[src/rtl/ram_reader.sv]
// Read-side sequencer for the program RAM: walks addresses 0..DEPTH-1, captures
// each word after the RAM read latency, holds it for display and accumulates a checksum.
module ram_reader #(
  parameter int ADDR_W      = 2,
  parameter int DATA_W      = 8,
  parameter int DEPTH       = 4,
  parameter int READ_LAT    = 1,
  parameter int HOLD_CYCLES = 50000000
) (
  input  logic                     clk,
  input  logic                     clr,
  input  logic                     start,
  input  logic                     step,
  input  logic                     auto_mode,
  output logic                     rd_en,
  output logic [ADDR_W-1:0]        rd_addr,
  input  logic [DATA_W-1:0]        rd_data,
  output logic [DATA_W-1:0]        word_out,
  output logic [ADDR_W-1:0]        word_addr,
  output logic                     word_valid,
  output logic [DATA_W+ADDR_W-1:0] sum,
  output logic                     busy,
  output logic                     done
);

  localparam int SUM_W  = DATA_W + ADDR_W;
  localparam int WAIT_W = (READ_LAT > 1) ? $clog2(READ_LAT) : 1;
  localparam int HOLD_W = (HOLD_CYCLES > 1) ? $clog2(HOLD_CYCLES) : 1;

  localparam logic [ADDR_W-1:0] LAST_ADDR = ADDR_W'(DEPTH - 1);
  localparam logic [WAIT_W-1:0] WAIT_LAST = WAIT_W'(READ_LAT - 1);
  localparam logic [HOLD_W-1:0] HOLD_LAST = HOLD_W'(HOLD_CYCLES - 1);

  typedef enum logic [2:0] {
    S_IDLE,
    S_ISSUE,
    S_WAIT,
    S_SHOW,
    S_DONE
  } state_t;

  state_t            state;
  logic [WAIT_W-1:0] wait_cnt;
  logic [HOLD_W-1:0] hold_cnt;
  logic              show_advance;
  logic              last_word;
  logic              wait_last;

  // Manual mode advances on step; auto mode after the dwell counter expires.
  assign show_advance = auto_mode ? (hold_cnt == HOLD_LAST) : step;
  assign last_word    = (rd_addr == LAST_ADDR);
  assign wait_last    = (wait_cnt == WAIT_LAST);

  always_ff @(posedge clk or posedge clr) begin
    if (clr) begin
      state      <= S_IDLE;
      rd_en      <= 1'b0;
      rd_addr    <= '0;
      word_out   <= '0;
      word_addr  <= '0;
      word_valid <= 1'b0;
      sum        <= '0;
      busy       <= 1'b0;
      done       <= 1'b0;
      wait_cnt   <= '0;
      hold_cnt   <= '0;
    end else begin
      case (state)
        S_IDLE, S_DONE: begin
          if (start) begin
            state   <= S_ISSUE;
            sum     <= '0;
            rd_addr <= '0;
            rd_en   <= 1'b1;
            busy    <= 1'b1;
            done    <= 1'b0;
          end
        end

        S_ISSUE: begin
          state    <= S_WAIT;
          rd_en    <= 1'b0;
          wait_cnt <= '0;
        end

        S_WAIT: begin
          // rd_data is only trusted on the final latency edge.
          if (wait_last) begin
            state      <= S_SHOW;
            word_out   <= rd_data;
            word_addr  <= rd_addr;
            sum        <= sum + SUM_W'(rd_data);
            word_valid <= 1'b1;
            hold_cnt   <= '0;
          end else begin
            wait_cnt <= wait_cnt + WAIT_W'(1);
          end
        end

        S_SHOW: begin
          if (show_advance) begin
            word_valid <= 1'b0;
            if (last_word) begin
              state <= S_DONE;
              busy  <= 1'b0;
              done  <= 1'b1;
            end else begin
              state   <= S_ISSUE;
              rd_addr <= rd_addr + ADDR_W'(1);
              rd_en   <= 1'b1;
            end
          end else if (auto_mode) begin
            hold_cnt <= hold_cnt + HOLD_W'(1);
          end
        end

        default: begin
          state      <= S_IDLE;
          rd_en      <= 1'b0;
          word_valid <= 1'b0;
          busy       <= 1'b0;
          done       <= 1'b0;
        end
      endcase
    end
  end

endmodule
[config.mk]
export PLATFORM = ihp-sg13g2
export DESIGN_NAME = ram_reader
export DESIGN_NICKNAME = d
export VERILOG_FILES = /design/src/rtl/ram_reader.sv
export SDC_FILE = /design/constraint.sdc
export NUM_CORES = 1
export LEC_CHECK = 0
export ABC_AREA = 1
export BUFFER_PORTS_ARGS = -buffer_cell sg13g2_buf_2
export CAP_MARGIN = 20
export CORE_MARGIN = 17
export CORE_UTILIZATION = 45
export DETAILED_ROUTE_END_ITERATION = 10
export GPL_TIMING_DRIVEN = 1
export HOLD_SLACK_MARGIN = 0.03
export PLACE_DENSITY = 0.68
export SYNTH_ARGS = -nofsm -noshare
export SYNTH_HDL_FRONTEND = slang
export SYNTH_SLANG_ARGS = --single-unit
[constraint.sdc]
create_clock -name clk -period 2 [get_ports clk]
set_clock_uncertainty 0.05 [all_clocks]
set_input_delay 0.2 -clock clk [delete_from_list [all_inputs] [get_ports clk]]
set_output_delay 0.2 -clock clk [all_outputs]
set_load 0.01 [all_outputs]
==> impl_metrics.toml, run 1 <==
[worst_setup_path]
critPathSlowestCell = "dfrbpq_1"
cp_num_buf_inv = 1
endpoint_kind = "flop"
path_cells = "nand2_2 > nor3_2 > nand4_1 > nor2_2 > nand2_2 > nor2_2 > nand2_2 > nor2_2 > nand2b_2 > nor2_2 > nand3_1 > buf_1 > nor2b_2 > o21ai_1 > nand2_1 > nand2_1"
r2r_slack_ns = 0.18
worstPathRequired_ns = 2.07
critPathMaxFanout = 4
critPathMaxStageDelay_ns = 0.22
crit_path_frequent_cell = "nor2_2"
start_kind = "flop"
critPathTopFamily = "simple AND/OR/NAND/NOR gates"
worst-setup-path-type = "flop to flop"
crit_arrival_ns = 1.89

[floorplanning]
die_area_sq_mm = 0.0196
core.rowCount = 27
ios = 39
die_w_um = 140
initial_core_util = 0.470
fp.dieH_um = 140
coreArea_sq_mm = 0.0108
taps = 0

[finish]
syn_to_final_growth_pct = 12.3
final_area_sq_mm = 0.00568
diodes = 0
multi_input_area_sq_mm = 0.00207
num-fill-cells = 641
nNetsFinal = 418
final_common_cell = "nand2_1"
regArea_sq_mm = 0.00269
layout.cells.non_filler = 404
layout_common_cells = "nand2_1 (71), dfrbpq_1 (55), inv_1 (46), o21ai_1 (40), buf_2 (38)"
final_core_util = 0.527
drive_gt1_frac = 0.151

[place]
dpl_cell_area_sq_mm = 0.00551
dp.final_hpwl_um = 6690
place_congestion = 0.470
placed_cells = 390
port_buffers = 38
place_ws_ns = 0.158

[pwr]
internal_power_mw = 2.49
irDropWorstVdd_v = 0.00556
switching_power_mw = 0.938
power_mw = 3.43
p_per_area_mw_per_mm2 = 604
sw_frac_of_total = 0.273
p_comb_frac = 0.299
pwr-share-clk = 0.112
pwr-share-seq = 0.589
leakagePower_nw = 338

[detailed_routing]
drt_iter0_drc = 104
via_per_inst = 5.65
drt_wl_total_um = 8440
wl_metal4_um = 90
route.metal3.wl_um = 3660
metal2Wirelength_um = 4690
via_count = 2284
wl_per_cell_um = 20.9
drtPass1Iterations = 4
drcViolationCount = 0
final_antenna_net_count = 0

[worst_hold_path]
hold_path.class = "input pin to flop"

[clock_network]
numClockSinks = 55
clk_pin_slew_ns = 0.05
cts_hold_buf = 0
root_buffer = "buf_4"
cts_tree = "built"
clk_path_buf_depth = 2
cts_buffers = 9
clock_latency_ns = 0.23
htree_levels = 3

[sta]
slew_headroom = 0.883
finalHoldViolations = 0
finalCritPeriodShare = 0.909
slew_viol_final = 0
timing.hold.ws_ns = 0.130
min_period_ns = 1.82
worst_pin_slew_ns = 0.294
setup_violations = 0
finalWorstSetupSlack_ns = 0.183
setup_tns_ns = 0
maxClockFrequency_mhz = 550
drv_fanout = 0

[yosys]
avgSynthCellArea_sq_um = 15.1
synth_area_sq_mm = 0.00506
syn_inst = 336
yosysUniqueCellTypes = 26
seq_area_frac_synth = 0.532
synth.net_count = 349
ys_ff_latch = 55
yosys_warnings = 1

[global_routing]
grt_pass1_wl_um = 14200
grt_max_degree = 9
track_usage = 0.0624
grt_pass1_vias = 2416
grt-ovfl-total = 0
antenna_found_initial = 0

[job]
cap_viol_max_count = 0

[run_status]
status = "complete, no violations"
==> layout make-up <==
type / count / share of cell area
clock buffers: 9 / 0.0230
multi-input cells: 229 / 0.364
repair buffers: 64 / 0.0939
flip-flops and latches: 55 / 0.474
clock inverters: 1 / 0.000958
inverters: 46 / 0.0444
==> cells by family after synthesis <==
family,count (synthesis),share of synthesized area
xor+xnor,6,0.0172
buf+inv,52,0.0599
mux,8,0.0287
simple gates,156,0.254
compound gates,59,0.108
flops,55,0.532
==> worst register-to-register path, stage by stage (launching register included) <==
cell	delay (ns)
dfrbpq_1	0.22
nand2_2	0.09
nor3_2	0.12
nand4_1	0.20
nor2_2	0.11
nand2_2	0.08
nor2_2	0.07
nand2_2	0.07
nor2_2	0.07
nand2b_2	0.08
nor2_2	0.08
nand3_1	0.14
buf_1	0.12
nor2b_2	0.06
o21ai_1	0.08
nand2_1	0.05
nand2_1	0.04
==> state kept, by name (all words and copies together), names as in the netlist <==
register,flops
busy,1
done,1
hold_cnt,26
rd_addr,2
rd_en,1
state,3
sum,10
word_addr,2
word_out,8
word_valid,1
==> worst paths after layout <==
path,startpoint,end,cells past startpoint
worst min-delay path,rd_data[1],word_out[1]$_DFFE_PP0P_,2
worst max-delay path,hold_cnt[0]$_DFFE_PP0P_,hold_cnt[25]$_DFFE_PP0P_,16
max in group asynchronous,clr,done$_DFFE_PP0P_,4
worst max register to register,hold_cnt[0]$_DFFE_PP0P_,hold_cnt[25]$_DFFE_PP0P_,16
min in group asynchronous,clr,hold_cnt[19]$_DFFE_PP0P_,2
worst min register to register,word_addr[0]$_DFFE_PP0P_,word_addr[0]$_DFFE_PP0P_,2
==> repair_timing <==
item,in CTS,in global routing
endpoints found under the setup margin,0,8
resized for setup,0,1
setup buffers,0,4
==> power by group through the flow <==
| stage | sequential, mW | combinational (mW) | clock [mW] |
|---|---|---|---|
| detailed placement | 2.04 | 1.03 | 0 |
| finish | 2.02 | 1.03 | 0.386 |
| global placement | 2.03 | 1.01 | 0 |
| global route | 2.05 | 1.16 | 0.444 |
| floorplan | 2.07 | 0.612 | 0 |
| CTS | 2.02 | 1.04 | 0.403 |
==> metal layers <==
layer,up-vias,part of all wire,track usage
Metal5,-,0,0
Metal3,25,0.43,0.0987
Metal2,997,0.56,0.158
Metal4,0,0.011,0
Metal1,1262,-,-
==> Yosys cell counts (all sizes together) <==
master / number / area share
a21o: 2 / 0.0050
a21oi: 16 / 0.029
a22oi: 1 / 0.0021
and2: 1 / 0.0018
buf: 6 / 0.010
dfrbpq: 55 / 0.53
inv: 46 / 0.050
mux2: 8 / 0.029
nand2: 74 / 0.11
nand2b: 4 / 0.0093
nand3: 18 / 0.032
nand3b: 1 / 0.0025
nand4: 8 / 0.017
nor2: 37 / 0.057
nor2b: 7 / 0.013
nor3: 4 / 0.0086
nor4: 2 / 0.0043
o21ai: 40 / 0.072
xor2: 6 / 0.017
Note: power is estimated with default switching activity, not from simulation.
==> inputs of run 2 (changes only) <==
Settings changed: CORE_UTILIZATION 45 to 57, PLACE_DENSITY 0.68 to 0.83.
==> impl_metrics.toml, run 2 (synthesis gave the netlist of run 1 again) <==
[run_status]
status = "complete, no violations"

[clock_network]
numClockSinks = 55
root_buffer = "buf_4"
cts_buffers = 9
clk_path_buf_depth = 2
cts_tree = "built"
htree_levels = 3
clock_latency_ns = 0.23
clk_pin_slew_ns = 0.05
cts_hold_buf = 0

[floorplanning]
die_w_um = 128
taps = 0
coreArea_sq_mm = 0.00849
fp.dieH_um = 128
ios = 39
core.rowCount = 24
initial_core_util = 0.596
die_area_sq_mm = 0.0164

[finish]
nNetsFinal = 417
regArea_sq_mm = 0.00269
layout.cells.non_filler = 403
final_common_cell = "nand2_1"
diodes = 0
regMostFlops = "hold_cnt"
reg_top3 = "hold_cnt: 26 flops, sum: 10 flops, word_out: 8 flops"
largest_register_ffs = 26
multi_input_area_sq_mm = 0.00207
num-fill-cells = 410
syn_to_final_growth_pct = 12.4
drive_gt1_frac = 0.156
final_core_util = 0.670
layout_common_cells = "nand2_1 (71), dfrbpq_1 (55), inv_1 (46), o21ai_1 (40), buf_2 (38)"

[sta]
worst_pin_slew_ns = 0.377
setup_violations = 0
slew_headroom = 0.850
rsz0062_at_grt = "no"
timing.hold.ws_ns = 0.125
slew_viol_final = 0
finalHoldViolations = 0
setup_tns_ns = 0
maxClockFrequency_mhz = 552
finalWorstSetupSlack_ns = 0.188
min_period_ns = 1.81
finalCritPeriodShare = 0.906
drv_fanout = 0

[detailed_routing]
route.metal3.wl_um = 3670
drcViolationCount = 0
via_count = 2390
drt_wl_total_um = 8720
wl_metal4_um = 202
wl_per_cell_um = 21.6
metal2Wirelength_um = 4850
drt_iter0_drc = 156
drtPass1Iterations = 4
via_per_inst = 5.93
final_antenna_net_count = 0

[worst_setup_path]
crit_arrival_ns = 1.88
endpoint_kind = "flop"
worstSetupStartpoint = "hold_cnt[18]$_DFFE_PP0P_"
start_kind = "flop"
r2r-start = "hold_cnt[18]$_DFFE_PP0P_"
worstPathRequired_ns = 2.06
worst-setup-path-type = "flop to flop"
critPathMaxFanout = 4

[global_routing]
grt-ovfl-total = 0
grt_pass1_wl_um = 14000
grt_max_degree = 9
grt_pass1_vias = 2409
antenna_found_initial = 0
track_usage = 0.0755

[job]
cap_viol_max_count = 0

[pwr]
p_per_area_mw_per_mm2 = 610
leakagePower_nw = 204
irDropWorstVdd_v = 0.00504

[place]
place_congestion = 0.482
port_buffers = 38
place_ws_ns = 0.166
dp.final_hpwl_um = 6870
placed_cells = 390

[worst_hold_path]
hold_path.class = "input pin to flop"
hp-start = "rd_data[0]"
==> run 2: cell types whose count changed in the layout (fill, tap and decap cells not counted) <==
cell   before  now
buf_1      26   23
buf_4       9   11
==> run 2: worst paths after layout <==
check	depth (start not counted)	endpoint	slack, ns
min in group asynchronous	2	sum[9]$_DFFE_PP0P_	0.21
worst max-delay path	13	rd_addr[1]$_DFFE_PP0P_	0.19
worst max register to register	13	rd_addr[1]$_DFFE_PP0P_	0.19
max in group asynchronous	4	hold_cnt[12]$_DFFE_PP0P_	1.18
worst min-delay path	3	word_out[0]$_DFFE_PP0P_	0.13
worst min register to register	2	word_addr[0]$_DFFE_PP0P_	0.25
==> run 2: routing by layer <==
layer | track usage | up-vias | part of all wire
Metal2 | 0.195 | 1065 | 0.56
Metal1 | - | 1269 | -
Metal3 | 0.116 | 56 | 0.42
Metal4 | 0 | 0 | 0.023
Metal5 | 0 | - | 0
==> run 2: repair_timing <==
action | in CTS | in global routing
setup buffers | 0 | 3
gates resized for setup | 0 | 1
endpoints found under the setup margin | 0 | 7
==> run 2: through the flow <==
step	power, mW	cell area [sq um]
after floorplan	2.68	5060
after global placement	3.04	5520
after detailed placement	3.10	5520
after CTS	3.49	5660
after global routing	3.67	5690
final	3.47	5690
==> run 2: critical path, stage by stage (launching register included) <==
cell,delay [ns]
dfrbpq_1,0.20
inv_1,0.07
nand4_1,0.14
nor4_1,0.15
nor2b_1,0.14
a21oi_1,0.11
o21ai_1,0.14
nand2_1,0.14
buf_1,0.13
nor2_1,0.12
o21ai_1,0.10
nor2_1,0.10
nor2_1,0.06
nor2_1,0.05
==> run 2: final cells by class <==
cell class	instances	share of cell area
flip-flops and latches	55	0.474
multi-input cells	229	0.363
repair buffers	63	0.0950
inverters	46	0.0443
clock buffers	9	0.0230
clock inverters	1	0.000957
==> run 2: report_power, final <==
part | switching [mW] | internal [mW]
Sequential | 0.118 | 1.90
Combinational | 0.628 | 0.433
Clock | 0.224 | 0.168
==> inputs of run 3 (changes only) <==
Settings changed: CORE_UTILIZATION 57 to 59, CTS_BUF_LIST set to sg13g2_buf_2 sg13g2_buf_4 sg13g2_buf_8, MAX_ROUTING_LAYER set to Metal4, PLACE_DENSITY 0.83 to 0.85.
==> impl_metrics.toml, run 3 (synthesis gave the netlist of run 1 again) <==
[run_status]
status = "complete, no violations"

[worst_setup_path]
crit_arrival_ns = 1.91
critPathSlowestCell = "dfrbpq_2"
critPathTopFamily = "simple AND/OR/NAND/NOR gates"
cp_num_buf_inv = 3
critPathMaxFanout = 4
worst-setup-path-type = "flop to flop"
path_cells = "nand2_2 > nor3_2 > nand4_1 > buf_2 > nor2_2 > nand2_2 > nor2_2 > nand2_2 > nor2_2 > nand2b_2 > nor2_2 > nand3_1 > buf_4 > nor2_2 > inv_1 > nand2b_2 > nand3_1 > nand2_1"
endpoint_kind = "flop"
critPathMaxStageDelay_ns = 0.21
crit_path_frequent_cell = "nor2_2"
worstPathRequired_ns = 2.06
start_kind = "flop"

[sta]
setup_violations = 0
slew_viol_final = 0
setup_tns_ns = 0
finalCritPeriodShare = 0.923
slew_headroom = 0.865
finalWorstSetupSlack_ns = 0.155
worst_pin_slew_ns = 0.338
min_period_ns = 1.85
finalHoldViolations = 0
maxClockFrequency_mhz = 542
timing.hold.ws_ns = 0.127
drv_fanout = 0
rsz0062_at_grt = "yes"

[pwr]
p_per_area_mw_per_mm2 = 603
power_mw = 3.44
leakagePower_nw = 173
irDropWorstVdd_v = 0.00708

[place]
placed_cells = 389
place_congestion = 0.577
place_ws_ns = 0.139
port_buffers = 38
dp.final_hpwl_um = 6630

[floorplanning]
die_w_um = 127
ios = 39
taps = 0
fp.dieH_um = 127
coreArea_sq_mm = 0.00801
core.rowCount = 23
initial_core_util = 0.632
die_area_sq_mm = 0.0160

[finish]
multi_input_area_sq_mm = 0.00207
diodes = 0
nNetsFinal = 419
reg_top3 = "hold_cnt: 26 flops, sum: 10 flops, word_out: 8 flops"
drive_gt1_frac = 0.163
largest_register_ffs = 26
layout.cells.non_filler = 405
regMostFlops = "hold_cnt"
final_common_cell = "nand2_1"
regArea_sq_mm = 0.00270
num-fill-cells = 380
syn_to_final_growth_pct = 12.8
layout_common_cells = "nand2_1 (71), dfrbpq_1 (54), inv_1 (46), o21ai_1 (40), buf_2 (40)"

[clock_network]
numClockSinks = 55
htree_levels = 3
clk_pin_slew_ns = 0.05
clk_path_buf_depth = 2
clock_latency_ns = 0.23
root_buffer = "buf_4"
cts_hold_buf = 0
cts_tree = "built"
cts_buffers = 9

[detailed_routing]
drtPass1Iterations = 4
wl_per_cell_um = 20.9
final_antenna_net_count = 0
drcViolationCount = 0
drt_iter0_drc = 111
via_count = 2364
drt_wl_total_um = 8480
via_per_inst = 5.84

[global_routing]
grt-ovfl-total = 0
grt_max_degree = 9
grtUsagemetal2 = 0.189
antenna_found_initial = 0
top_usage_layer = "Metal2"
grt_util_metal3 = 0.122
use_metal4 = 0
grt_pass1_vias = 2359
grt_pass1_wl_um = 13700
track_usage = 0.105

[job]
cap_viol_max_count = 0

[worst_hold_path]
hold_path.class = "input pin to flop"
[run 3: stage by stage]
stage	cell area (sq um)	utilization
2_1_floorplan	5060	-
3_3_place_gp	5510	0.688
3_5_place_dp	5510	0.688
4_1_cts	5650	0.705
5_1_grt	5710	0.713
6_report	5710	0.713
[run 3: worst reg2reg max path, delay by kind of cell (launching register included)]
kind / cells / stage delay, ns
AND/OR/NAND/NOR: 15 / 1.18
buffers and inverters: 3 / 0.28
flip-flops: 1 / 0.21
[run 3: repair_timing]
item / 4_1_cts / 5_1_grt
setup endpoints to repair: 0 / 10
setup buffers: 0 / 6
resized for setup: 0 / 3
hold endpoints to repair: 0 / 0
[run 3: path summary, 6_finish.rpt]
kind	from	end	slack, ns	cells after the start
worst min-delay path	rd_data[4]	word_out[4]$_DFFE_PP0P_	0.13	2
worst max-delay path	hold_cnt[0]$_DFFE_PP0P_	hold_cnt[22]$_DFFE_PP0P_	0.15	18
min in group asynchronous	clr	word_out[7]$_DFFE_PP0P_	0.26	2
worst max register to register	hold_cnt[0]$_DFFE_PP0P_	hold_cnt[22]$_DFFE_PP0P_	0.15	18
worst min register to register	word_addr[0]$_DFFE_PP0P_	word_addr[0]$_DFFE_PP0P_	0.24	2
max in group asynchronous	clr	sum[0]$_DFFE_PP0P_	1.11	4
[run 3: where the power goes]
part	internal, mW	switching, mW
Sequential	1.90	0.120
Combinational	0.427	0.606
Clock	0.168	0.219
Total	2.50	0.945
[run 3: final cells by class]
type                    count  share of cell area
clock buffers               9              0.0229
clock inverters             1            0.000953
inverters                  46              0.0442
multi-input cells         229               0.362
flip-flops and latches     55               0.472
repair buffers             65              0.0979
[run 3: layer usage]
| layer | vias up | wire length (um) |
|---|---|---|
| Metal2 | 1047 | 4560 |
| Metal1 | 1270 | - |
| Metal5 | - | 0 |
| Metal4 | 0 | 230 |
| Metal3 | 47 | 3690 |
